## config.mk

```make
export PLATFORM = ihp-sg13g2
export DESIGN_NAME = sync_fifo
export DESIGN_NICKNAME = d
export VERILOG_FILES = /design/src/rtl/sync_fifo_pkg.sv /design/src/rtl/sync_fifo_mem.sv /design/src/rtl/sync_fifo.sv
export SDC_FILE = /design/constraint.sdc
export NUM_CORES = 1
export LEC_CHECK = 0
export ABC_AREA = 1
export BUFFER_PORTS_ARGS = -buffer_cell sg13g2_buf_4
export CAP_MARGIN = 5
export CORE_MARGIN = 18
export CORE_UTILIZATION = 52
export CTS_CLUSTER_SIZE = 4
export DETAILED_ROUTE_END_ITERATION = 6
export PLACE_DENSITY = 0.7
export SLEW_MARGIN = 20
export SYNTH_ARGS = -nofsm -noshare
export SYNTH_HDL_FRONTEND = slang
export SYNTH_SLANG_ARGS = --single-unit
```

## constraint.sdc

```tcl
create_clock -name clk -period 1.85 [get_ports clk]
set_clock_uncertainty 0.2 [all_clocks]
set_input_delay 0.185 -clock clk [delete_from_list [all_inputs] [get_ports clk]]
set_output_delay 0.185 -clock clk [all_outputs]
set_load 0.01 [all_outputs]
```

## src/rtl/sync_fifo_pkg.sv

```systemverilog
// Shared sizing helpers and parameter-legality check for the single-clock FIFO.
package sync_fifo_pkg;

    function automatic int fifo_depth(input int addr_width);
        return 1 << addr_width;
    endfunction

    // Pointers and count carry one extra bit so that "full" and "empty" stay distinguishable.
    function automatic int count_width(input int addr_width);
        return addr_width + 1;
    endfunction

    function automatic bit thresh_legal(input int addr_width, input int afull, input int aempty);
        return (afull >= 1) && (afull <= fifo_depth(addr_width)) &&
               (aempty >= 0) && (aempty < fifo_depth(addr_width));
    endfunction

endpackage

```

## src/rtl/sync_fifo_mem.sv

```systemverilog
// Storage array for sync_fifo: one synchronous write port, one asynchronous read port.
module sync_fifo_mem #(
    parameter int DATAWIDTH  = 8,
    parameter int ADDR_WIDTH = 3
) (
    input  logic                  clk,
    input  logic                  we,
    input  logic [ADDR_WIDTH-1:0] waddr,
    input  logic [DATAWIDTH-1:0]  wdata,
    input  logic [ADDR_WIDTH-1:0] raddr,
    output logic [DATAWIDTH-1:0]  rdata
);

    logic [DATAWIDTH-1:0] mem [1 << ADDR_WIDTH];

    // NOTE: the array has no reset; stale words are never visible because the pointers gate every read.
    always_ff @(posedge clk) begin
        if (we) begin
            mem[waddr] <= wdata;
        end
    end

    assign rdata = mem[raddr];

endmodule

```

## src/rtl/sync_fifo.sv

```systemverilog
// Single-clock FIFO with occupancy count, almost-full/empty flags and sticky error bits.
// Define SYNC_FIFO_FWFT_EN for first-word-fall-through read data; default is a registered rdata.
module sync_fifo
    import sync_fifo_pkg::*;
#(
    parameter int DATAWIDTH     = 8,
    parameter int ADDR_WIDTH    = 3,
    parameter int AFULL_THRESH  = 6,
    parameter int AEMPTY_THRESH = 1
) (
    input  logic                               clk,
    input  logic                               rst,
    input  logic [DATAWIDTH-1:0]               wdata,
    input  logic                               winc,
    input  logic                               rinc,
    input  logic                               err_clr,
    output logic [DATAWIDTH-1:0]               rdata,
    output logic                               wfull,
    output logic                               rempty,
    output logic [count_width(ADDR_WIDTH)-1:0] count,
    output logic                               almost_full,
    output logic                               almost_empty,
    output logic                               overflow,
    output logic                               underflow
);

    localparam int CW = count_width(ADDR_WIDTH);
    localparam logic [CW-1:0] DEPTH_C  = CW'(fifo_depth(ADDR_WIDTH));
    localparam logic [CW-1:0] AFULL_C  = CW'(AFULL_THRESH);
    localparam logic [CW-1:0] AEMPTY_C = CW'(AEMPTY_THRESH);

    if (!thresh_legal(ADDR_WIDTH, AFULL_THRESH, AEMPTY_THRESH)) begin : g_bad_params
        $error("sync_fifo: AFULL_THRESH must be 1..DEPTH and AEMPTY_THRESH 0..DEPTH-1");
    end

    logic [CW-1:0]        wptr;
    logic [CW-1:0]        rptr;
    logic [CW-1:0]        count_next;
    logic [DATAWIDTH-1:0] mem_rdata;
    logic                 wr_en;
    logic                 rd_en;

    assign wr_en = winc && !wfull;
    assign rd_en = rinc && !rempty;

    sync_fifo_mem #(
        .DATAWIDTH  (DATAWIDTH),
        .ADDR_WIDTH (ADDR_WIDTH)
    ) u_mem (
        .clk   (clk),
        .we    (wr_en),
        .waddr (wptr[ADDR_WIDTH-1:0]),
        .wdata (wdata),
        .raddr (rptr[ADDR_WIDTH-1:0]),
        .rdata (mem_rdata)
    );

    // NOTE: count_next gets its default first so no path through this block can infer a latch.
    always_comb begin
        count_next = count;
        if (wr_en && !rd_en) begin
            count_next = count + 1'b1;
        end else if (rd_en && !wr_en) begin
            count_next = count - 1'b1;
        end
    end

    // Flags are registered from count_next so they move on the same edge as the accepted op.
    // NOTE: sequential state uses non-blocking assignments only, so every register samples pre-edge values.
    always_ff @(posedge clk) begin
        if (rst) begin
            wptr         <= '0;
            rptr         <= '0;
            count        <= '0;
            wfull        <= 1'b0;
            rempty       <= 1'b1;
            almost_full  <= 1'b0;
            almost_empty <= 1'b1;
        end else begin
            if (wr_en) wptr <= wptr + 1'b1;
            if (rd_en) rptr <= rptr + 1'b1;
            count        <= count_next;
            wfull        <= (count_next == DEPTH_C);
            rempty       <= (count_next == '0);
            almost_full  <= (count_next >= AFULL_C);
            almost_empty <= (count_next <= AEMPTY_C);
        end
    end

    // Setting an error takes priority over clearing it in the same cycle.
    always_ff @(posedge clk) begin
        if (rst) begin
            overflow  <= 1'b0;
            underflow <= 1'b0;
        end else begin
            if (winc && wfull)   overflow <= 1'b1;
            else if (err_clr)    overflow <= 1'b0;
            if (rinc && rempty)  underflow <= 1'b1;
            else if (err_clr)    underflow <= 1'b0;
        end
    end

`ifdef SYNC_FIFO_FWFT_EN
    assign rdata = mem_rdata;
`else
    always_ff @(posedge clk) begin
        if (rst) begin
            rdata <= '0;
        end else if (rd_en) begin
            rdata <= mem_rdata;
        end
    end
`endif

endmodule

```

# After elaboration in Yosys (flattened, before gate mapping)
# Memories as Yosys holds them, arrays and structs flattened. A register that Yosys moved wholly into a read port is not among the register bits.
# Cells that the tools add are included.
# word_totals
ff_bits,18
mem_count,1
word_cells,37
ramBits,64
# op_classes
magnitude_cmp,2
eq_ne,1
n_mux,7
addsub,4
reduce_logical,13
# mem_list
memory,depth,width,rd,rd_clocked_by_memory_dff,wr,line,source
u_mem.mem,8,8,1,1,1,sync_fifo_mem.sv:14,logic [DATAWIDTH-1:0] mem [1 << ADDR_WIDTH];
# ops
cell,count
$add 4x1->4 const B,3
$mux 4,2
$logic_and 1x1->1,6
$mux 1,5
$eq 4x4->1 const B,1
$ge 4x3->1 const B,1
$le 4x1->1 const B,1
$logic_not 1->1,4
$logic_not 4->1,1
$reduce_bool 2->1,2
$sub 4x1->4 const B,1

# Logic depth before layout (Yosys ltp)
# Gate-level depths: netlist of the first run.
# depth
word_depth,7
depth_mapped,9
mapped_depth_nobuf,9

# By module
# A second synthesis of the first run with hierarchy kept.
# unflattened
cells_unflattened,555
hier_area_um2,8072.3
# by_module_without_submodules
mod,area_each_um2,cells_per_inst,seq_area_each_um2,instances
sync_fifo_mem,6054.7,423,3135.3,1
sync_fifo,2017.6,132,1175.7,1

# Worst setup path before layout of the first run
# OpenSTA, ideal clock, no wires.
# synth_path
path_kind,reg2reg
startpoint,reg wfull
endpoint,reg rempty
n_path_buf,0
required_ns,1.531
stages_incl_launch_ff,9
t_arrival_ns,0.785
slack_ns,0.746
path_cell_list,dfrbpq_1 -> inv_1 -> nand2_1 -> nand2_1 -> nand2_1 -> xor2_1 -> nor2_1 -> nand3_1 -> nand2_1
# synth_between
elab_chain_len,7
word_cells_on_any_way,8
classes_between,mux (2); reduce/logical (6)
# synth_lines
element,line,source
start: declaration,sync_fifo.sv:18,"output logic wfull,"
start signal: assignment,sync_fifo.sv:83,wfull <= (count_next == DEPTH_C);
$logic_not 1->1 *,sync_fifo.sv:43,assign wr_en = winc && !wfull;
$logic_and 1x1->1 *,sync_fifo.sv:43,
$logic_not 1->1,sync_fifo.sv:63,end else if (rd_en && !wr_en) begin
$logic_and 1x1->1,sync_fifo.sv:63,
$mux 4,sync_fifo.sv:63,
$mux 4 *,sync_fifo.sv:61,if (wr_en && !rd_en) begin
$logic_not 4->1 *,sync_fifo.sv:84,rempty <= (count_next == '0);
end signal: assignment,sync_fifo.sv:84,
end: declaration,sync_fifo.sv:19,"output logic rempty,"
# Mark *: on every way between the ends. The rest lies on a longest branch, timed or not.
# A chain may end at the register's enable or synchronous reset.

# Worst setup path after layout of the first run
# layout_path
startpoint,in winc
endpoint,mem u_mem.mem[4][2]
# layout_between
elab_chain_len,3
# layout_lines
element,line,source
start: declaration,sync_fifo.sv:14,"input logic winc,"
$logic_and 1x1->1,sync_fifo.sv:43,
$mux 1,sync_fifo_mem.sv:18,if (we) begin
$mux 1 (implied by the code),sync_fifo_mem.sv:19,mem[waddr] <= wdata;
end: declaration,sync_fifo_mem.sv:14,
# No other way between the ends.

==> results of run 1 <==
[final cells by class]
cell class,count,area [sq um],share of cell area (%)
Clock buffer,17,392,4.28
Clock inverter,8,43.5,0.475
Inverter,32,181,1.98
Multi-Input combinational cell,314,2700,29.4
Sequential cell,88,4310,47.0
Tie cell,88,639,6.97
Timing Repair Buffer,76,904,9.86
[worst paths after layout]
| check | from | end | slack [ns] | cells after the start |
|---|---|---|---|---|
| worst min register to register | u_mem.mem[0][7] | u_mem.mem[0][7] | 0.09 | 2 |
| worst min-delay path | u_mem.mem[0][7] | u_mem.mem[0][7] | 0.09 | 2 |
| worst max-delay path | winc | u_mem.mem[4][2] | 0.37 | 7 |
| worst max register to register | wfull | u_mem.mem[4][2] | 0.42 | 6 |
[state kept, by name, summed over array words and instances (netlist names)]
name	flops
rdata	8
count	4
almost_full	1
wfull	1
u_mem.mem	64
rptr	3
rempty	1
underflow	1
almost_empty	1
wptr	3
overflow	1
[stage by stage]
step                instance area, sq um  total power, W  instances  hold WS (ns)
floorplan                           8140         0.00400        544        0.0646
global placement                    8520         0.00432        585        0.0767
detailed placement                  8520         0.00435        585        0.0835
CTS                                 9170         0.00552        623        0.0949
global route                        9170         0.00576        623         0.100
finish                              9170         0.00549        623        0.0915
[cell families after synthesis]
family,after synthesis
AND/OR/NAND/NOR,210
AO/OA/AOI/OAI,101
flip-flops,88
buffers and inverters,54
XOR/XNOR,3
other,1
[critical path, cell delays in order]
cell and delay [ns]:
dlygate4sd3_1 0.35, buf_4 0.10, nand2_1 0.12, nor2_2 0.14, nand3_1 0.25, buf_1 0.21
o21ai_1 0.13
[cell usage after synthesis]
cell,instances,area share (%)
buf_8,6,1.9
nand2_2,6,0.87
dfrbpq_1,88,57
nand2b_1,22,2.7
xor2_1,1,0.19
o21ai_1,57,6.9
a21oi_1,37,4.5
nand3_1,46,5.6
nor2b_1,1,0.12
a22oi_1,7,1.0
nand2_1,93,9.0
inv_4,1,0.15
and2_1,1,0.12
buf_2,2,0.24
xnor2_1,2,0.39
buf_4,7,1.4
inv_2,1,0.097
tiehi,1,0.097
nor3_1,5,0.60
nor2_1,27,2.6
nor3_2,1,0.22
nand2b_2,1,0.19
inv_1,30,2.2
buf_1,7,0.68
nor2_2,7,1.0
[power by group through the flow]
stage	Clock [W]	Combinational (W)	Sequential, W
2_1_floorplan	0	0.000611	0.00339
3_3_place_gp	0	0.000870	0.00345
3_5_place_dp	0	0.000893	0.00346
4_1_cts	0.00117	0.000919	0.00343
5_1_grt	0.00125	0.00104	0.00347
6_report	0.00115	0.000915	0.00343
[per-layer routing]
layer,vias up,global-route usage (%)
Metal4,0,0
Metal2,1512,20.4
Metal5,-,0
Metal3,49,12.9
Metal1,1818,-
==> impl_results.md, run 1 <==
* Run status: finished, violations left
* Failing checks: max-fanout violations
* Vias at roughly 3400
* Slew Viols, Final at 0
* Post-CTS Setup Bufs at 0
* Post-synthesis compound-gate area fraction at roughly an eighth
* Crit-path max FO at 8
* I/O pin cnt at 31
* Final Hold Vio Count at 0
* CP required at roughly 1.9 ns
* Psw at 0.00118 W
* Vias in the first global route at 3424
* Gr ovfl total at 0
* Top sig layer: Metal4
* GRT Util Overall at 8.10%
* Final #Nets at 630
* Reg power frac at a little over three fifths
* Worst-Skew Late Latency at between 0.3 and 0.4 ns
* Clock sink count at 88
* DRT iter0 DRCs at 278
* Commonest non-fill, non-tap cell in the layout: nand2_1
* Synthesized-area fraction occupied by and/or/nand/nor cells at ~23%
* Wire per inst at 21.7 um
* Routed wl Metal3 at 6.17 mm
* Crit Path Category: input port to flip-flop
* Diodes inserted at 0
* Synth Instances at 457
* Clock Path Buffers at 2
* Remaining antenna violation count at 0
* Width of the die at roughly 160 um
* Yosys warning total at 1
* Final core utilization at 65.4%
* Worst min-delay path class: flip-flop to flip-flop
* Combinational power share at 16.7%
* Leak at 350 nW
* Total core area at 14000 sq um
* Setup TNS at 0 ns
* Post-synthesis xor/xnor area fraction at less than 1%
* # Taps at 0
* TritonCTS Buffers at 17
* Min Tclk post-route at around 1.5 ns
* Seq/Total Area, Yosys at 57.4%
* Final Setup Violations at 0
* Final GP Congestion at 0.466
* FF+latch count, synth at 88
* Metal2 WL at between 7 and 8 mm
* Final worst slack at roughly 0.37 ns
* VDD IR max at 6.95 mV
* Main combinational cell family by area after synthesis: simple AND/OR/NAND/NOR gates
* Largest net degree at the start of global routing at 17
* Initial Utilization at 53.6%
* H-Tree Depth at 4
* Post-synthesis mux area share at 0%
* Unrepaired setup endpoints after global routing: false
* Slew of the pin with the lowest slew margin at 0.273 ns
* Max-fanout violation count at 1
* Initial antenna violation count at 0
* DRC at 0
* Final wirelength at 13.5 mm
* Ratio of cells with drive above 1 in the final layout at 10.4%
* PortBufs at 30
* Int Pwr at around 0.0043 W
* CTS tree: built
* Slew Limit Headroom at 89.1%
* Max Freq at 0.675 GHz
* Pwr dens at approximately 600 nW/um^2
* Critical path startpoint category: input port
* Hold buffers post-CTS at 13
* Layout area overhead at 22.1%
* Vias per cell at 5.42
* Critical Path End Type: flip-flop
* Cts repair resizes at 0
* Net Sw Frac at roughly 21%
* Most frequent cells in the layout: nand2_1 (93), dfrbpq_1 (88), tiehi (88), o21ai_1 (57), nand3_1 (46)
* # fillers at 715
* Clock power frac at 20.9%
* Final HPWL DP at approximately 11 mm
* Metal4 Wirelength at 343 um
* Rows at 31
* Period utilisation layout at 80.1%
* First drt pass iteration count at 4
* Number of max-cap violations at 0
* Pre-CTS setup slack at 0.386 ns
* Crit path DAT at 1.48 ns
* Clock root buffer: buf_4
* Post-Syn Area at roughly 7500 sq um
* Die area at 24400 sq um
* Syn_area_per_cell at around 16 sq um
* First-pass GRT wire length at about 22 mm
* Worst-path clk slew at 0.03 ns
* Synth unique cells at 25
* Die Y at 156 um
Power figures use the tool's default switching activity.
==> run 2, diff against run 1 <==
- ABC_AREA: 1 -> 0
- clock period: 1.85 -> 1.5 ns (I/O delays scaled with it)
==> impl_results.md, run 2 <==
* Crit path DAT at 1.45 ns
* Worst-Skew Late Latency at 0.33 ns
* Diodes inserted at 0
* Run status: finished, violations left
* DRC at 0
* Largest net degree at the start of global routing at 17
* Ratio of cells with drive above 1 in the final layout at 15.0%
* Unrepaired setup endpoints after global routing: false
* First drt pass iteration count at 4
* Biggest regs: u_mem.mem: 64 flops, rdata: 8 flops, count: 4 flops
* Final Setup Violations at 0
* Critical Path End Type: flip-flop
* Slew of the pin with the lowest slew margin at 0.307 ns
* Initial antenna violation count at 0
* Total core area at roughly 14000 sq um
* Slew Limit Headroom at 87.8%
* VDD IR max at about 6.5 mV
* Layout area overhead at 25.1%
* Post-Syn Area at 7270 sq um
* Pre-CTS setup slack at 0.114 ns
* FF+latch count, synth at 88
* Clock root buffer: buf_4
* Min Tclk post-route at 1.43 ns
* Rows at 31
* Area occupied by multi-input gates at 2800 sq um
* Die area at 23800 sq um
* Synth area leader: dfrbpq_1
* Initial Utilization at 52.8%
* GRT Util Overall at 7.01%
* Metal2 Usage GRT at 17.5%
* Post-synth top flop: dfrbpq_1
* Final #Nets at 459
* DRT iter0 DRCs at 79
* Seq/Total Area, Yosys at between 50% and 60%
* Vias per cell at 5.57
* CTS tree: built
* PortBufs at 30
* Register area at approximately 4300 sq um
* Total Power at about 0.0066 W
* Most frequent cells in the layout: tiehi (88), dfrbpq_1 (86), mux2_1 (67), buf_4 (33), buf_8 (18)
* Period utilisation layout at between 90% and 100%
* Synth Instances at 288
* Wire per inst at 25.1 um
* Slew Viols, Final at 0
* Die Y at 154 um
* Vias in the first global route at 2801
* Critical path startpoint category: input port
* Leak at ~350 nW
* Crit Path Category: input port to flip-flop
* Yosys warning total at 1
* Worst-path clk slew at 0.03 ns
* Final HPWL DP at between 8 and 9 mm
* Max Freq at 0.697 GHz
* Metal4 Use GR at 0%
* First-pass GRT wire length at 18.5 mm
* Final Hold Vio Count at 0
* Remaining antenna violation count at 0
* GR Layer Usage Metal3 at 11.3%
* Gr ovfl total at 0
* Worst min-delay path class: flip-flop to flip-flop
* Largest reg by FF count: u_mem.mem
* CP required at 1.51 ns
* Number of max-cap violations at 0
* Width of the die at 154 um
* H-Tree Depth at 4
* # Taps at 0
* Final wirelength at 11.3 mm
* Pwr dens at 727 nW/um^2
* Synth unique cells at 31
* Max-fanout violation count at 1
* Max reg flops at 64
* Syn_area_per_cell at roughly 25 sq um
* Clock sink count at 88
* Post-CTS Setup Bufs at 0
* Yosys top cell area share at 59.3%
* Final worst slack at 0.0650 ns
* Clock Path Buffers at 2
* Top post-synthesis cells by area: dfrbpq_1 (59%), mux2_1 (17%), mux4_1 (8.4%)
* Vias at 2516
* Commonest non-fill, non-tap cell in the layout: tiehi
* Setup TNS at 0 ns
* # fillers at 652
* TritonCTS Buffers at 17
* I/O pin cnt at 31
* Crit-path max FO at 8
* Most frequent cell after synthesis: dfrbpq_1
* Failing checks: max-fanout violations
* Final GP Congestion at 0.449
* Hold Slack at 0.116 ns
* Synth cell count leaders: dfrbpq_1 (88), mux2_1 (67), o21ai_1 (17)
* Gr busiest metal: Metal2
-- run 2: path summary, 6_finish.rpt --
path / slack [ns] / from / endpoint / cells past startpoint
min reg2reg: 0.12 / u_mem.mem[4][3] / u_mem.mem[4][3] / 1
max reg2reg: 0.19 / wfull / u_mem.mem[5][5] / 4
min: 0.12 / u_mem.mem[4][3] / u_mem.mem[4][3] / 1
max: 0.07 / winc / u_mem.mem[5][5] / 6
-- run 2: metrics by stage --
stage	util, %	instances	cell area (sq um)
finish	66.0	452	9100
global route	66.0	452	9100
CTS	66.1	453	9110
detailed placement	61.2	413	8430
global placement	61.2	413	8430
floorplan	-	375	7900
-- run 2: logic make-up after synthesis --
group / Yosys count / share of synthesized area [%]
AOI/OAI and AO/OA: 33 / 4.36
xor gates and xnor gates: 7 / 1.40
DFF: 88 / 59.3
muxes: 83 / 25.1
buffers and inverters: 19 / 2.05
and+or+nand+nor: 57 / 7.69
other: 1 / 0.0998
-- run 2: critical path, cell delays in order --
cell and delay, ns:
dlygate4sd3_1 0.36, buf_4 0.10, nor2b_2 0.20, nand2_2 0.13, nor2_2 0.28, mux2_1 0.23
-- run 2: layout make-up --
type                    instances  share of cell area, %
clock buffers                  17                   4.31
clock inverters                 8                  0.479
repair buffers                 66                   9.65
multi-input cells             180                   30.8
tie cells                      88                   7.02
flip-flops and latches         88                   47.4
inverters                       5                  0.299
-- run 2: per-layer routing --
layer   routed length [um]  share of wire, %  vias to the layer above
Metal5                   0                 0                        -
Metal1                   -                 -                     1367
Metal3                4970                44                       24
Metal2                6090                54                     1125
Metal4                 278               2.5                        0
-- run 2: repair_timing --
item,4_1_cts,5_1_grt
endpoints found under the setup margin,0,2
hold endpoints to repair,80,0
gates resized for setup,0,3
hold buffers,15,0
-- run 2: power breakdown --
group          switching, W  internal [W]  total, W
Sequential         0.000219       0.00390   0.00412
Combinational      0.000376      0.000714   0.00109
Clock              0.000583      0.000819   0.00140
==> run 3, diff against run 2 <==
- CORE_MARGIN: 18 -> 20
==> impl_results.md, run 3 (same netlist as run 2, synthesis figures left out) <==
* Area occupied by multi-input gates at 2800 sq um
* Max-fanout violation count at 1
* Worst min-delay path class: flip-flop to flip-flop
* Layout area overhead at 25.8%
* Slew Viols, Final at 0
* Width of the die at ~160 um
* Critical Path End Type: flip-flop
* Vias per cell at 5.57
* Clock root buffer: buf_4
* Die area at 25000 sq um
* Max Freq at 0.683 GHz
* Diodes inserted at 0
* PortBufs at 30
* Final Hold Vio Count at 0
* TritonCTS Buffers at 17
* Failing checks: max-fanout violations
* Clock sink count at 88
* GRT Util Overall at 6.83%
* Ratio of cells with drive above 1 in the final layout at 14.3%
* VDD IR max at 10.9 mV
* Crit Path Category: input port to flip-flop
* Final #Nets at approximately 470
* Max reg flops at 64
* I/O pin cnt at 31
* CP required at roughly 1.5 ns
* Final Setup Violations at 0
* Cts repair resizes at 0
* Total core area at 13400 sq um
* Gr ovfl total at 0
* Critical path startpoint category: input port
* # fillers at 587
* Slew of the pin with the lowest slew margin at 0.273 ns
* Most frequent cells in the layout: dfrbpq_1 (88), tiehi (88), mux2_1 (67), buf_4 (32), buf_1 (23)
* First drt pass iteration count at 4
* Number of max-cap violations at 0
* Worst-Skew Late Latency at 0.33 ns
* Initial antenna violation count at 0
* Final std cell area, no fill at 9150 sq um
* Non-Filler Instances at between 400 and 500
* Run status: finished, violations left
* Remaining antenna violation count at 0
* Placed cells at 417
* Clock Path Buffers at 2
* Vias at 2568
* Min Tclk post-route at 1.46 ns
* # Taps at 0
* Crit path DAT at 1.48 ns
* Pwr dens at between 700 and 800 nW/um^2
* Wire per inst at about 26 um
* Slew Limit Headroom at 89.1%
* First-pass GRT wire length at 18.4 mm
* Worst-path clk slew at around 0.04 ns
* Final wirelength at between 10 and 15 mm
* Vias in the first global route at approximately 2800
* Crit-path max FO at 6
* Final HPWL DP at between 8 and 9 mm
* Total Power at between 0.006 and 0.007 W
* Leak at 329 nW
* CTS tree: built
* Rows at 30
* Register area at 4310 sq um
* Biggest regs: u_mem.mem: 64 flops, rdata: 8 flops, count: 4 flops
* Initial Utilization at ~54%
* Period utilisation layout at 97.6%
* Die Y at 158 um
* DRT iter0 DRCs at 82
* Final GP Congestion at between 0.4 and 0.5
* Largest reg by FF count: u_mem.mem
* Cell Area, Placed at 8460 sq um
* H-Tree Depth at 4
* Largest net degree at the start of global routing at 17
* DRC at 0
==> run 3: cell count changes in the layout (fill, tap and decap cells not counted), sizes merged <==
| cell | previous run | this run |
|---|---|---|
| buf | 69 | 79 |
| dlygate4sd2 | 1 | 0 |
==> run 3: worst max-delay path, cell delays in order <==
cell	delay, ns
dlygate4sd3_1	0.37
buf_4	0.11
nor2b_2	0.17
buf_1	0.12
nand2_2	0.08
nor3_2	0.12
buf_2	0.18
mux2_1	0.19
==> run 3: cell type report <==
type / count / area share, %
clock buffers: 17 / 4.28
clock inverters: 8 / 0.476
inverters: 5 / 0.298
multi-input cells: 180 / 30.6
flip-flops and latches: 88 / 47.1
tie cells: 88 / 6.98
repair buffers: 75 / 10.2
==> run 3: through the flow <==
| step | setup slack, ns | hold WS (ns) | setup TNS, ns | utilization, % |
|---|---|---|---|---|
| floorplan | 0.259 | 0.0784 | 0 | - |
| global placement | 0.148 | 0.108 | 0 | 63.1 |
| detailed placement | 0.121 | 0.109 | 0 | 63.1 |
| CTS | 0.0893 | 0.120 | 0 | 68.0 |
| global route | -0.00520 | 0.123 | -0.00520 | 68.3 |
| finish | 0.0361 | 0.118 | 0 | 68.3 |
==> run 3: timing repair <==
| action | in CTS | in global routing |
|---|---|---|
| setup buffers | 0 | 6 |
| endpoints found under the hold margin | 71 | 0 |
| hold buffers | 13 | 0 |
| setup endpoints to repair | 0 | 2 |
==> run 3: power by group <==
group          internal (W)  switching (W)  total (W)
Clock              0.000820       0.000597    0.00142
Combinational      0.000713       0.000404    0.00112
Sequential          0.00389       0.000210    0.00410
Total               0.00543        0.00121    0.00664
==> run 3: worst paths after layout <==
kind,startpoint,depth (start not counted),slack (ns),to
min reg2reg,u_mem.mem[6][1],1,0.12,u_mem.mem[6][1]
min,u_mem.mem[6][1],1,0.12,u_mem.mem[6][1]
max reg2reg,wfull,6,0.15,u_mem.mem[1][4]
max,winc,8,0.04,u_mem.mem[1][4]
==> run 3: metal layers <==
layer	track usage (%)	wire [um]	part of all wire [%]
Metal2	17.2	6790	57
Metal3	10.8	5080	42
Metal4	0	120	1.0
Metal5	0	0	0
